**src/rtl/mem_port_arbiter.sv**
```systemverilog
// mem_port_arbiter
// Shares one physical memory port between an instruction-fetch port
// (A, read-only) and a data port (B, read/write). The winning request is
// latched on grant and replayed unchanged on pmem_* until pmem_resp.
// The completion pulse is routed only to the granted requester.
//
// Ports:
//   clk, reset              clock, asynchronous active-high reset
//   mem_*_a                 port A request (read-only) / response
//   mem_*_b                 port B request (read/write) / response
//   pmem_*                  downstream memory port
//
// Optional build macro:
//   ARB_ROUND_ROBIN_EN  when both ports request in IDLE, grant the port that
//                       did not win last time. Undefined: fixed B > A.
module mem_port_arbiter #(
  parameter int ADDR_WIDTH = 16,
  parameter int DATA_WIDTH = 16,
  parameter int MASK_WIDTH = DATA_WIDTH / 8
) (
  input  logic                  clk,
  input  logic                  reset,
  input  logic                  mem_read_a,
  input  logic [ADDR_WIDTH-1:0] mem_address_a,
  output logic                  mem_resp_a,
  output logic [DATA_WIDTH-1:0] mem_rdata_a,
  input  logic                  mem_read_b,
  input  logic                  mem_write_b,
  input  logic [MASK_WIDTH-1:0] mem_wmask_b,
  input  logic [ADDR_WIDTH-1:0] mem_address_b,
  input  logic [DATA_WIDTH-1:0] mem_wdata_b,
  output logic                  mem_resp_b,
  output logic [DATA_WIDTH-1:0] mem_rdata_b,
  output logic                  pmem_read,
  output logic                  pmem_write,
  output logic [MASK_WIDTH-1:0] pmem_wmask,
  output logic [ADDR_WIDTH-1:0] pmem_address,
  output logic [DATA_WIDTH-1:0] pmem_wdata,
  input  logic                  pmem_resp,
  input  logic [DATA_WIDTH-1:0] pmem_rdata
);

  typedef enum logic [1:0] {
    IDLE    = 2'd0,
    SERVE_A = 2'd1,
    SERVE_B = 2'd2
  } state_e;

  localparam logic GRANT_A = 1'b0;
  localparam logic GRANT_B = 1'b1;

  state_e                state_q, state_d;
  logic [ADDR_WIDTH-1:0] addr_q, addr_d;
  logic [MASK_WIDTH-1:0] wmask_q, wmask_d;
  logic [DATA_WIDTH-1:0] wdata_q, wdata_d;
  logic                  rd_q, rd_d;
  logic                  wr_q, wr_d;
  logic                  last_grant_q, last_grant_d;

  logic                  req_a_s;
  logic                  req_b_s;
  logic                  grant_b_s;

  assign req_a_s = mem_read_a;
  assign req_b_s = mem_read_b | mem_write_b;

  // Downstream port is driven purely from the latched request registers.
  assign pmem_read    = rd_q;
  assign pmem_write   = wr_q;
  assign pmem_wmask   = wmask_q;
  assign pmem_address = addr_q;
  assign pmem_wdata   = wdata_q;

  // Read data is broadcast; it is only meaningful alongside the matching resp.
  assign mem_rdata_a = pmem_rdata;
  assign mem_rdata_b = pmem_rdata;

  // State and latched-request registers.
  always_ff @(posedge clk or posedge reset) begin
    if (reset) begin
      state_q      <= IDLE;
      addr_q       <= {ADDR_WIDTH{1'b0}};
      wmask_q      <= {MASK_WIDTH{1'b0}};
      wdata_q      <= {DATA_WIDTH{1'b0}};
      rd_q         <= 1'b0;
      wr_q         <= 1'b0;
      last_grant_q <= GRANT_A;
    end else begin
      state_q      <= state_d;
      addr_q       <= addr_d;
      wmask_q      <= wmask_d;
      wdata_q      <= wdata_d;
      rd_q         <= rd_d;
      wr_q         <= wr_d;
      last_grant_q <= last_grant_d;
    end
  end

  // Grant selection: B wins a tie unless round-robin picks the other port.
  always_comb begin
    grant_b_s = req_b_s;
`ifdef ARB_ROUND_ROBIN_EN
    if (req_a_s && req_b_s) begin
      grant_b_s = (last_grant_q == GRANT_A);
    end else begin
      grant_b_s = req_b_s;
    end
`endif
  end

  // Next-state and request-latch logic.
  always_comb begin
    state_d      = state_q;
    addr_d       = addr_q;
    wmask_d      = wmask_q;
    wdata_d      = wdata_q;
    rd_d         = rd_q;
    wr_d         = wr_q;
    last_grant_d = last_grant_q;
    case (state_q)
      IDLE: begin
        if (grant_b_s) begin
          state_d      = SERVE_B;
          addr_d       = mem_address_b;
          wmask_d      = mem_wmask_b;
          wdata_d      = mem_wdata_b;
          // A simultaneous read+write from B is treated as a write.
          wr_d         = mem_write_b;
          rd_d         = ~mem_write_b;
          last_grant_d = GRANT_B;
        end else if (req_a_s) begin
          state_d      = SERVE_A;
          addr_d       = mem_address_a;
          wmask_d      = {MASK_WIDTH{1'b1}};
          wdata_d      = {DATA_WIDTH{1'b0}};
          rd_d         = 1'b1;
          wr_d         = 1'b0;
          last_grant_d = GRANT_A;
        end else begin
          state_d = IDLE;
        end
      end
      SERVE_A, SERVE_B: begin
        // Completion clears the strobes so the dead IDLE cycle is quiet.
        if (pmem_resp) begin
          state_d = IDLE;
          rd_d    = 1'b0;
          wr_d    = 1'b0;
        end else begin
          state_d = state_q;
        end
      end
      default: begin
        state_d = IDLE;
        rd_d    = 1'b0;
        wr_d    = 1'b0;
      end
    endcase
  end

  // Response routing: only the granted port, and only if it still requests.
  always_comb begin
    mem_resp_a = 1'b0;
    mem_resp_b = 1'b0;
    if (pmem_resp && (state_q == SERVE_A)) begin
      mem_resp_a = req_a_s;
    end else if (pmem_resp && (state_q == SERVE_B)) begin
      mem_resp_b = req_b_s;
    end else begin
      mem_resp_a = 1'b0;
      mem_resp_b = 1'b0;
    end
  end

endmodule

```
**config.mk**
```make
export PLATFORM = ihp-sg13g2
export DESIGN_NAME = mem_port_arbiter
export DESIGN_NICKNAME = d
export VERILOG_FILES = /design/src/rtl/mem_port_arbiter.sv
export SDC_FILE = /design/constraint.sdc
export NUM_CORES = 1
export LEC_CHECK = 0
export BUFFER_PORTS_ARGS = -buffer_cell sg13g2_buf_2
export CAP_MARGIN = 20
export CORE_UTILIZATION = 45
export CTS_BUF_LIST = sg13g2_buf_8
export DETAILED_ROUTE_END_ITERATION = 12
export PLACE_DENSITY = 0.86
export SLEW_MARGIN = 40
export SYNTH_ARGS = -nofsm -noshare
export SYNTH_HDL_FRONTEND = slang
export SYNTH_SLANG_ARGS = --single-unit
```
**constraint.sdc**
```tcl
create_clock -name clk -period 1.3 [get_ports clk]
set_input_delay 0.325 -clock clk [delete_from_list [all_inputs] [get_ports clk]]
set_output_delay 0.325 -clock clk [all_outputs]
set_load 0.1 [all_outputs]
```
# After elaboration in Yosys (flattened, before gate mapping)
# Cells that the tools add are included.
# word_totals
reg_bits,38
in_bits,72
out_inout_bits,70
wordCells,39
# op_classes
n_eq_ne,4
mux,20
bitwise_logic,2
reduce_logical,7
# op_table
op,n
2-to-1 mux 16 bit,4
2-to-1 mux 1 bit,9
2-to-1 mux 2 bit,4
one-hot mux 1 bit (2 select lines),2
one-hot mux 2 bit (2 select lines),1
AND reduction 2 bit,2
"inequality test 3 bit, second input constant",1
"equality test 2 x 1 -> 1 bit, second input constant",1
"equality test 2 bit, second input constant",1
logical AND 1 bit,2
logical NOT 2 bit,1
"inequality test 2 bit, second input constant",1
nonzero test 2 bit,1
OR reduction 2 bit,1
inverter 1 bit,1
OR 1 bit,1

# Logic depth before layout (Yosys ltp)
# Gate-level depths: netlist of the first run.
# logic_depth
depth_word,4
depth_mapped,6
depth_no_buf,3

# Worst setup path after synthesis of the first run
# Ideal clock, no wire load.
# synth_path
kind,input port to output port
start,in mem_read_b
end,out mem_resp_b
arrival_ns,1.151
t_required_ns,0.975
slack_ns,-0.176
stages,5
n_path_buf,3
path_cell_list,or2_1 -> buf_2 -> buf_2 -> buf_2 -> and3_1
# synth_via
elab_chain_cells,3
# synth_lines
element,line_no,source
start: declaration,27,"input logic mem_read_b,"
OR 1 bit,65,assign req_b_s = mem_read_b | mem_write_b;
2-to-1 mux 1 bit,167,end else if (pmem_resp && (state_q == SERVE_B)) begin
2-to-1 mux 1 bit,165,if (pmem_resp && (state_q == SERVE_A)) begin
end: declaration,32,"output logic mem_resp_b,"
# Every way passes these cells.

# Worst setup path in the final report of the first run
# layout_path
start,reg state_q[1]
end,out mem_resp_b
# layout_via
elab_chain_cells,4
word_cells_on_any_way,6
classes_between,eq/ne: 2; mux: 2; reduce/logical: 2
# layout_lines
element,line_no,source
start: declaration,52,"state_e state_q, state_d;"
start signal: assignment,89,state_q <= state_d;
equality test 2 bit,167,
logical AND 1 bit,167,
2-to-1 mux 1 bit,167,
2-to-1 mux 1 bit *,165,
# Mark *: on every way between the ends. The rest lies on a longest branch, timed or not.

==> summary.txt, run 1 <==
Synth Area per Inst: 18.0 sq um
Layout area overhead: 26.7%
Seq cells post-synth: 38
CTS clk-pin slew, worst paths: 0.03 ns
final hold vios: 0
maximum clock frequency: 816 MHz
detailed-routing wirelength on Metal2: 4790 um
fraction of layout cells with a size suffix above 1: 0.409
CTS Sinks: 38
first-pass GRT wire length: 11800 um
remaining global-route overflow: 0
Cell Area, Synth: 3540 sq um
CTS Hold Buffers Added: 0
Peak VDD IR: 0.00759 V
Max Cap Viol: 0
Hold WC Path Type: reg2reg
routing usage on Metal3: 0.0970
Worst slew margin: 0.910
vias in the first global route: 1630
Residual DRC: 0
DP Cell Count: 268
Die Ht: 124 um
Post-Route WL: 7900 um
Clock Tree Buf Depth: 2
post-detail-place hpwl: 6520 um
Skew-Pair Late Insertion Delay: 0.17 ns
Setup CP Type: reg2out
row count: 23
die area: 15300 sq um
DR pass1 iterations: 4
Metal4 Use GR: 0.00123
vias per cell: 5.43
post-route minimum period: 1.23 ns
post-synthesis instance total: 196
max-fanout violation count: 0
total negative slack: 0 ns
largest net degree at the start of global routing: 9
status: finished, final reports clean
final hold slack: 0.294 ns
Boundary Pins: 142
initial DRC count: 102
GR Metal2 Demand/Resource: 0.200
post-synth cell types: 21
multi-input combinational cell area: 1190 sq um
Final Cycle Share: 0.943
Final #Nets: 351
CTS root buffer: buf_8
GRT Util Overall: 0.0711
fillers: 425
CTS resizes: 0
DR WL Metal3: 3000 um
Layout Skew: 0.00450 ns
die width: 124 um
core area: 7680 sq um
ANT nets after route: 0
Req. time, crit path: 0.98 ns
TritonCTS Buffers: 9
post-layout util: 0.583
syn_nets: 268
Well Taps: 0
worst stage delay on the critical path: 0.26 ns
RSZ-0062 raised after global routing: false
Power Dens Cells: 1460 nW/um^2
final setup fails: 0
# H-tree levels: 3
Port Buffer Count: 93
initial antenna violation count: 0
register area: 1860 sq um
Non-Filler Instances: 279
routed wl Metal4: 115 um
Ant. Diodes: 0
register area share after synthesis: 0.526
Slew @ Worst Pin: 0.226 ns
worst-path maximum fanout: 7
worst-path cell chain: nor2b_2, and3_2, buf_16
crit path DAT: 0.90 ns
element type at the critical path start: register
R2R Setup Slk: 0.17 ns
GPL Wtd Cong: 0.518
CTS tree: done
Synth warnings: 1
Via Count: 1516
global routing's busiest layer: Metal2
crit end category: primary output
CP max-delay cell: dfrbpq_1
leakage power: 231 nW
setup bufs post-CTS: 0
Slew Limit Fails: 0
initial core utilization: 0.461
DR WL/cell: 28.3 um
per-stage QoR:
| stage | total power [mW] | area [sq um] | setup WS [ns] |
|---|---|---|---|
| 5_1_grt | 6.80 | 4480 | 0.0107 |
| 4_1_cts | 6.60 | 4480 | 0.0116 |
| 2_1_floorplan | 5.27 | 3560 | 0.0121 |
| 3_5_place_dp | 5.77 | 4250 | 0.0640 |
| 3_3_place_gp | 5.71 | 4250 | 0.106 |
| 6_report | 6.55 | 4480 | 0.0743 |
logic make-up after synthesis:
logic type / share of synthesized area
simple gates: 0.111
mux: 0.164
compound gates: 0.0600
flops: 0.526
buf+inv: 0.138
layout by cell type (no fill, tap or decap):
master	netlist	layout
nand3b_1	2	2
mux2_1	32	32
dfrbpq_1	38	38
a21o_1	1	1
buf_1	33	13
buf_2	5	96
buf_16	0	1
a21oi_1	3	3
nor2_1	3	3
or2_1	2	2
nor3_1	2	2
buf_4	0	1
and4_1	1	1
nand3_1	18	18
nor2_2	1	1
buf_8	4	12
nand2b_1	1	1
nor4_1	3	3
nor2b_1	6	5
and3_2	0	1
o21ai_1	19	19
nor2b_2	1	2
inv_1	20	22
path summary, 6_finish.rpt:
path / depth (start not counted) / start / to
worst max-delay path: 3 / state_q[1] / mem_resp_b
worst min-delay path: 2 / pmem_wmask[0] / pmem_wmask[0]
worst max register to register: 4 / state_q[1] / pmem_address[15]
worst min register to register: 2 / pmem_wmask[0] / pmem_wmask[0]
max in group asynchronous: 4 / reset / pmem_address[9]
min in group asynchronous: 2 / reset / pmem_wdata[3]
per-layer routing:
layer / part of all wire / vias to the layer above
Metal1: - / 825
Metal2: 0.61 / 671
Metal3: 0.38 / 20
Metal4: 0.015 / 0
Metal5: 0 / -
area by class of cell:
| type | instances | area share |
|---|---|---|
| Sequential cell | 38 | 0.416 |
| Inverter | 20 | 0.0243 |
| Timing Repair Buffer | 114 | 0.245 |
| Clock inverter | 2 | 0.00243 |
| Clock buffer | 9 | 0.0474 |
| Multi-Input combinational cell | 96 | 0.266 |
synthesized netlist by cell type:
cell | count | area share
nor3_1 | 2 | 0.0051
inv_1 | 20 | 0.031
buf_2 | 5 | 0.013
and3_1 | 1 | 0.0036
nor2b_1 | 6 | 0.015
buf_1 | 33 | 0.068
a21o_1 | 1 | 0.0036
nor2_1 | 3 | 0.0062
buf_8 | 4 | 0.027
o21ai_1 | 19 | 0.049
nand2b_1 | 1 | 0.0026
a21oi_1 | 3 | 0.0077
or2_1 | 2 | 0.0051
dfrbpq_1 | 38 | 0.53
nor4_1 | 3 | 0.0092
and4_1 | 1 | 0.0041
nor2b_2 | 1 | 0.0036
nand3b_1 | 2 | 0.0072
nand3_1 | 18 | 0.046
nor2_2 | 1 | 0.0031
mux2_1 | 32 | 0.16
sequential cells by signal (all words and copies together), names as in the netlist:
signal,flops
state_q,2
pmem_wmask,2
pmem_address,16
pmem_read,1
pmem_wdata,16
pmem_write,1
critical path: cells and delay by family (launching register included):
family | cells | cell delay, ns
buffers and inverters | 1 | 0.10
AND/OR/NAND/NOR | 2 | 0.37
flip-flops | 1 | 0.26
power by group:
part	switching, mW	internal (mW)
sequential	0.188	2.33
clock	0.310	0.512
combinational	2.39	0.817
total	2.89	3.66
Note: power is estimated with default switching activity, not from simulation.
==> run 2: changes to the inputs <==
--- a/config.mk
+++ b/config.mk
@@ -11,7 +11,7 @@
 export CTS_BUF_LIST = sg13g2_buf_8
 export DETAILED_ROUTE_END_ITERATION = 12
 export PLACE_DENSITY = 0.86
-export SLEW_MARGIN = 40
+export SLEW_MARGIN = 0
 export SYNTH_ARGS = -nofsm -noshare
 export SYNTH_HDL_FRONTEND = slang
 export SYNTH_SLANG_ARGS = --single-unit
==> constraint.sdc (replaced) <==
create_clock -name clk -period 1.3 [get_ports clk]
set_input_delay 0.26 -clock clk [delete_from_list [all_inputs] [get_ports clk]]
set_output_delay 0.26 -clock clk [all_outputs]
set_load 0.1 [all_outputs]
==> run 2 against run 1 <==
Worst hold slack worse by 0.036 ns. Via count about the same. Die area is the same. Largest power group unchanged. Total power fell by 1.1%. Clock power down 0.9%. Critical path depth rose by 1. Sequential power about the same. Cell area shrank 0.36%.
==> summary.txt, run 2 (synthesized netlist as in run 1, its figures left out) <==
status: finished, final reports clean
first-pass GRT wire length: 11400 um (-3.7%)
Die Ht: 124 um (unchanged)
vias per cell: 5.44 (about the same)
final hold vios: 0 (unchanged)
Skew-Pair Late Insertion Delay: 0.17 ns (about the same)
DR pass1 iterations: 4 (unchanged)
Setup WS post-layout: 0.0823 ns (+0.00802 ns)
Post-Route WL: 7500 um (-5.1%)
Hold WC Path Type: in2reg
initial antenna violation count: 0 (unchanged)
Layout area overhead: 26.2%
GPL Wtd Cong: 0.571 (+10%)
crit end category: primary output
max-fanout violation count: 0 (unchanged)
Clock Tree Buf Depth: 2 (unchanged)
maximum clock frequency: 821 MHz (+0.66%)
ANT nets after route: 0 (unchanged)
Peak VDD IR: 0.00854 V (+13%)
row count: 23 (unchanged)
die width: 124 um (unchanged)
Final #Nets: 351 (unchanged)
worst stage delay on the critical path: 0.21 ns (-0.05 ns)
Port Buffer Count: 93 (unchanged)
GRT Util Overall: 0.0674 (-0.00375)
CTS root buffer: buf_8
Max Cap Viol: 0 (unchanged)
CTS Hold Buffers Added: 0 (unchanged)
Well Taps: 0 (unchanged)
Req. time, crit path: 1.04 ns (+0.06 ns)
leakage power: 235 nW (+1.8%)
Layout Skew: 0.00227 ns (-0.00224 ns)
Ant. Diodes: 0 (unchanged)
initial core utilization: 0.461 (unchanged)
Slew @ Worst Pin: 0.235 ns (+0.00991 ns)
# H-tree levels: 3 (unchanged)
Worst slew margin: 0.906 (-0.00395)
most common cell after layout, fill and taps aside: buf_2
DR WL/cell: 26.9 um (-5.1%)
TritonCTS Buffers: 9 (unchanged)
CTS Sinks: 38 (unchanged)
worst-path cell chain: buf_1, nor2b_1, and3_2, buf_16
worst-path maximum fanout: 6 (-1)
Boundary Pins: 142 (unchanged)
Power Dens Cells: 1450 nW/um^2 (-0.74%)
core area: 7680 sq um (unchanged)
initial DRC count: 95 (-6.9%)
CTS clk-pin slew, worst paths: 0.03 ns (about the same)
post-detail-place hpwl: 6290 um (-3.6%)
total negative slack: 0 ns (unchanged)
vias in the first global route: 1676 (+2.8%)
final setup fails: 0 (unchanged)
CTS tree: done
die area: 15300 sq um (unchanged)
remaining global-route overflow: 0 (unchanged)
crit path DAT: 0.96 ns (+0.06 ns)
Final Cycle Share: 0.937 (-0.00617)
element type at the critical path start: register
post-layout util: 0.581 (-0.00213)
setup bufs post-CTS: 0 (unchanged)
CTS resizes: 0 (unchanged)
most frequent cells in the layout: 93 x buf_2, 38 x dfrbpq_1, 32 x mux2_1
Setup CP Type: reg2out
largest net degree at the start of global routing: 9 (unchanged)
fraction of layout cells with a size suffix above 1: 0.391 (-0.0179)
Total Power: 6.48 mW (-1.1%)
Slew Limit Fails: 0 (unchanged)
Place WS: 0.118 ns (+0.0539 ns)
Residual DRC: 0 (unchanged)
CP max-delay cell: dfrbpq_1
post-route minimum period: 1.22 ns (-0.00802 ns)
Via Count: 1517 (+0.066%)
RSZ-0062 raised after global routing: false
## run 2: cell types whose count changed in the layout (fill, tap and decap cells not counted)
cell     change
buf_2        -3
nor2b_2      -1
nor2b_1      +1
buf_1        +4
buf_4        -1
## run 2: worst paths after layout
check,slack [ns],cells past startpoint,to,start
max,0.08,4,mem_resp_b,state_q[0]
min,0.26,3,pmem_wdata[8],mem_wdata_b[8]
max reg2reg,0.15,6,pmem_wdata[13],state_q[1]
max in group asynchronous,0.56,4,pmem_wdata[11],reset
min in group asynchronous,0.37,2,pmem_write,reset
min reg2reg,0.29,2,pmem_wmask[0],pmem_wmask[0]
## run 2: critical path, delay by kind of cell (launching register included)
family / cells / cell delay, ns
buffers and inverters: 2 / 0.23
DFF: 1 / 0.21
and+or+nand+nor: 2 / 0.36
## run 2: area by class of cell
cell class	count	area (sq um)
fill	405	3220
inverter	20	109
clock buffer	9	212
timing repair buffer	114	1080
multi-input combinational	96	1190
sequential	38	1860
clock inverter	2	10.9
## run 2: stage by stage
stage	instances	cell area, sq um	hold slack, ns
2_1_floorplan	196	3540	0.302
3_3_place_gp	268	4240	0.281
3_5_place_dp	268	4240	0.283
4_1_cts	279	4460	0.252
5_1_grt	279	4460	0.249
6_report	279	4460	0.258
## run 2: layer usage
layer,vias up,routed length (um),GRT usage
Metal2,668,3690,0.156
Metal4,0,49,0.00215
Metal1,826,-,-
Metal5,-,0,0
Metal3,23,3760,0.116
## run 2: power breakdown
| group | internal, mW | switching (mW) |
|---|---|---|
| clock network | 0.512 | 0.303 |
| registers | 2.33 | 0.192 |
| logic | 0.759 | 2.38 |
| total | 3.61 | 2.87 |
==> run 3: changes to the inputs <==
--- a/config.mk
+++ b/config.mk
@@ -7,6 +7,7 @@
 export LEC_CHECK = 0
 export BUFFER_PORTS_ARGS = -buffer_cell sg13g2_buf_2
 export CAP_MARGIN = 20
+export CORE_ASPECT_RATIO = 0.6
 export CORE_UTILIZATION = 45
 export CTS_BUF_LIST = sg13g2_buf_8
 export DETAILED_ROUTE_END_ITERATION = 12
==> run 3 against run 2 <==
Maximum frequency grew 1.6%. Cell area increased by 0.16%. Non-clock buffer count grew 3. Register-to-register slack got worse by 0.03 ns. Flip-flop and latch count unchanged. Die area rose by 1.3%. Cell count rose by 1.1%. Sequential share of layout area is 0.068 points lower. Core utilization is 3.0 points higher. Worst setup slack improved by 0.019 ns. Combinational power about the same. Largest cell class unchanged. Highest routed layer unchanged.
==> summary.txt, run 3 (synthesized netlist as in run 1, its figures left out) <==
fraction of layout cells with a size suffix above 1: 0.408 (+0.0171)
Layout Skew: 0.00185 ns (-0.000419 ns)
DR pass1 iterations: 4 (unchanged)
CTS root buffer: buf_8
Ant. Diodes: 0 (unchanged)
element type at the critical path start: register
final hold slack: 0.258 ns (-0.000389 ns)
crit end category: primary output
RSZ-0062 raised after global routing: false
GR Metal2 Demand/Resource: 0.148 (-0.00861)
row count: 17 (-26%)
vias per cell: 5.46 (+0.37%)
most common cell after layout, fill and taps aside: buf_2
final setup fails: 0 (unchanged)
ANT nets after route: 0 (unchanged)
Setup CP Type: reg2out
post-route minimum period: 1.20 ns (-0.0187 ns)
setup bufs post-CTS: 0 (unchanged)
Post-Route WL: 7500 um (+0.11%)
Max Cap Viol: 0 (unchanged)
worst r2r path cells: 6 (unchanged)
worst-path maximum fanout: 8 (+2)
Layout area overhead: 26.4%
internal power: 3.63 mW (+0.70%)
die width: 149 um (+21%)
first-pass GRT wire length: 11400 um (unchanged)
Clock Tree Buf Depth: 2 (unchanged)
Switching Fraction: 0.441 (-0.00225)
GRT Util Overall: 0.0667 (-0.000637)
Skew-Pair Late Insertion Delay: 0.17 ns (about the same)
Worst slew margin: 0.911 (+0.00482)
GPL Wtd Cong: 0.547 (-4.2%)
worst r2r src: state_q[1]
post-place instance area: 4240 sq um (about the same)
Non-Filler Instances: 282 (+1.1%)
die area: 15500 sq um (+1.3%)
routing usage on Metal3: 0.121 (+0.00468)
post-layout util: 0.612 (+0.0303)
Residual DRC: 0 (unchanged)
Die Ht: 104 um (-16%)
vias in the first global route: 1703 (+1.6%)
CTS Hold Buffers Added: 0 (unchanged)
# H-tree levels: 3 (unchanged)
Slew @ Worst Pin: 0.223 ns (-0.0121 ns)
DP Cell Count: 271 (+1.1%)
Req. time, crit path: 1.04 ns (about the same)
CTS Sinks: 38 (unchanged)
initial core utilization: 0.484 (+0.0232)
Final Cycle Share: 0.922 (-0.0144)
Slew Limit Fails: 0 (unchanged)
leakage power: 208 nW (-12%)
Port Buffer Count: 93 (unchanged)
largest net degree at the start of global routing: 9 (unchanged)
Comb pwr share: 0.486 (+0.002)
maximum clock frequency: 834 MHz (+1.6%)
Via Count: 1539 (+1.5%)
Reg power frac: 0.390 (about the same)
initial DRC count: 62 (-35%)
Hold Startpoint: mem_wdata_b[14]
max-fanout violation count: 0 (unchanged)
CTS tree: done
Clk network pwr share: 0.125 (about the same)
most frequent cells in the layout: 98 x buf_2, 38 x dfrbpq_1, 32 x mux2_1
CTS resizes: 0 (unchanged)
Psw: 2.87 mW (-0.22%)
CTS clk-pin slew, worst paths: 0.03 ns (about the same)
initial antenna violation count: 0 (unchanged)
status: finished, final reports clean
fin area: 4470 sq um (+0.16%)
global routing's busiest layer: Metal2
Critical path origin: state_q[0]
crit path DAT: 0.94 ns (-0.02 ns)
Power Dens Cells: 1450 nW/um^2 (+0.13%)
core area: 7310 sq um (-4.8%)
Final #Nets: 354 (+0.85%)
Metal4 Use GR: 0.000889 (-0.00126)
TritonCTS Buffers: 9 (unchanged)
remaining global-route overflow: 0 (unchanged)
final hold vios: 0 (unchanged)
post-detail-place hpwl: 6210 um (-1.2%)
Well Taps: 0 (unchanged)
Hold Path Depth: 3 (unchanged)
total negative slack: 0 ns (unchanged)
Peak VDD IR: 0.0187 V (+120%)
Boundary Pins: 142 (unchanged)
Hold WC Path Type: in2reg
DR WL/cell: 26.6 um (-0.96%)
## run 3: changes by cell type in the layout (fill, tap and decap cells not counted)
cell,previous run,this run
buf_2,93,98
buf_4,0,3
buf_8,12,9
buf_1,17,15
nor2b_1,6,5
nor2b_2,1,2
## run 3: final cells by class
class / count / area (sq um)
Fill cell: 394 / 2840
Sequential cell: 38 / 1860
Multi-Input combinational cell: 96 / 1190
Timing Repair Buffer: 117 / 1090
Clock buffer: 9 / 212
Inverter: 20 / 109
Clock inverter: 2 / 10.9
## run 3: power by group through the flow
stage | Clock, mW | Combinational [mW] | Sequential, mW
after floorplan | 0 | 0.960 | 4.30
after global routing | 0.873 | 3.29 | 2.59
after CTS | 0.829 | 3.17 | 2.54
after detailed placement | 0 | 3.18 | 2.54
after global placement | 0 | 3.14 | 2.53
final | 0.811 | 3.16 | 2.53
## run 3: critical path, stage by stage, from the launching register on
cell and delay (ns):
dfrbpq_1 0.21, buf_1 0.16, and4_1 0.18, buf_2 0.22
## run 3: path summary, 6_finish.rpt
path                       slack, ns                to
setup / recovery                0.10        mem_resp_a
hold / removal                  0.26    pmem_wdata[14]
setup reg to reg                0.12     pmem_wdata[1]
hold reg to reg                 0.30     pmem_wmask[1]
max in group asynchronous       0.64     pmem_wdata[7]
min in group asynchronous       0.40  pmem_address[10]
## run 3: through the flow
stage	worst slack, ns	power, mW
finish	0.101	6.50
global route	0.00930	6.75
CTS	0.0532	6.54
global placement	0.188	5.67
detailed placement	0.0636	5.72
floorplan	0.0545	5.26
## run 3: metal layers
| metal | part of all wire | wire length (um) |
|---|---|---|
| Metal5 | 0 | 0 |
| Metal4 | 0.0052 | 39 |
| Metal3 | 0.50 | 3770 |
| Metal2 | 0.49 | 3690 |
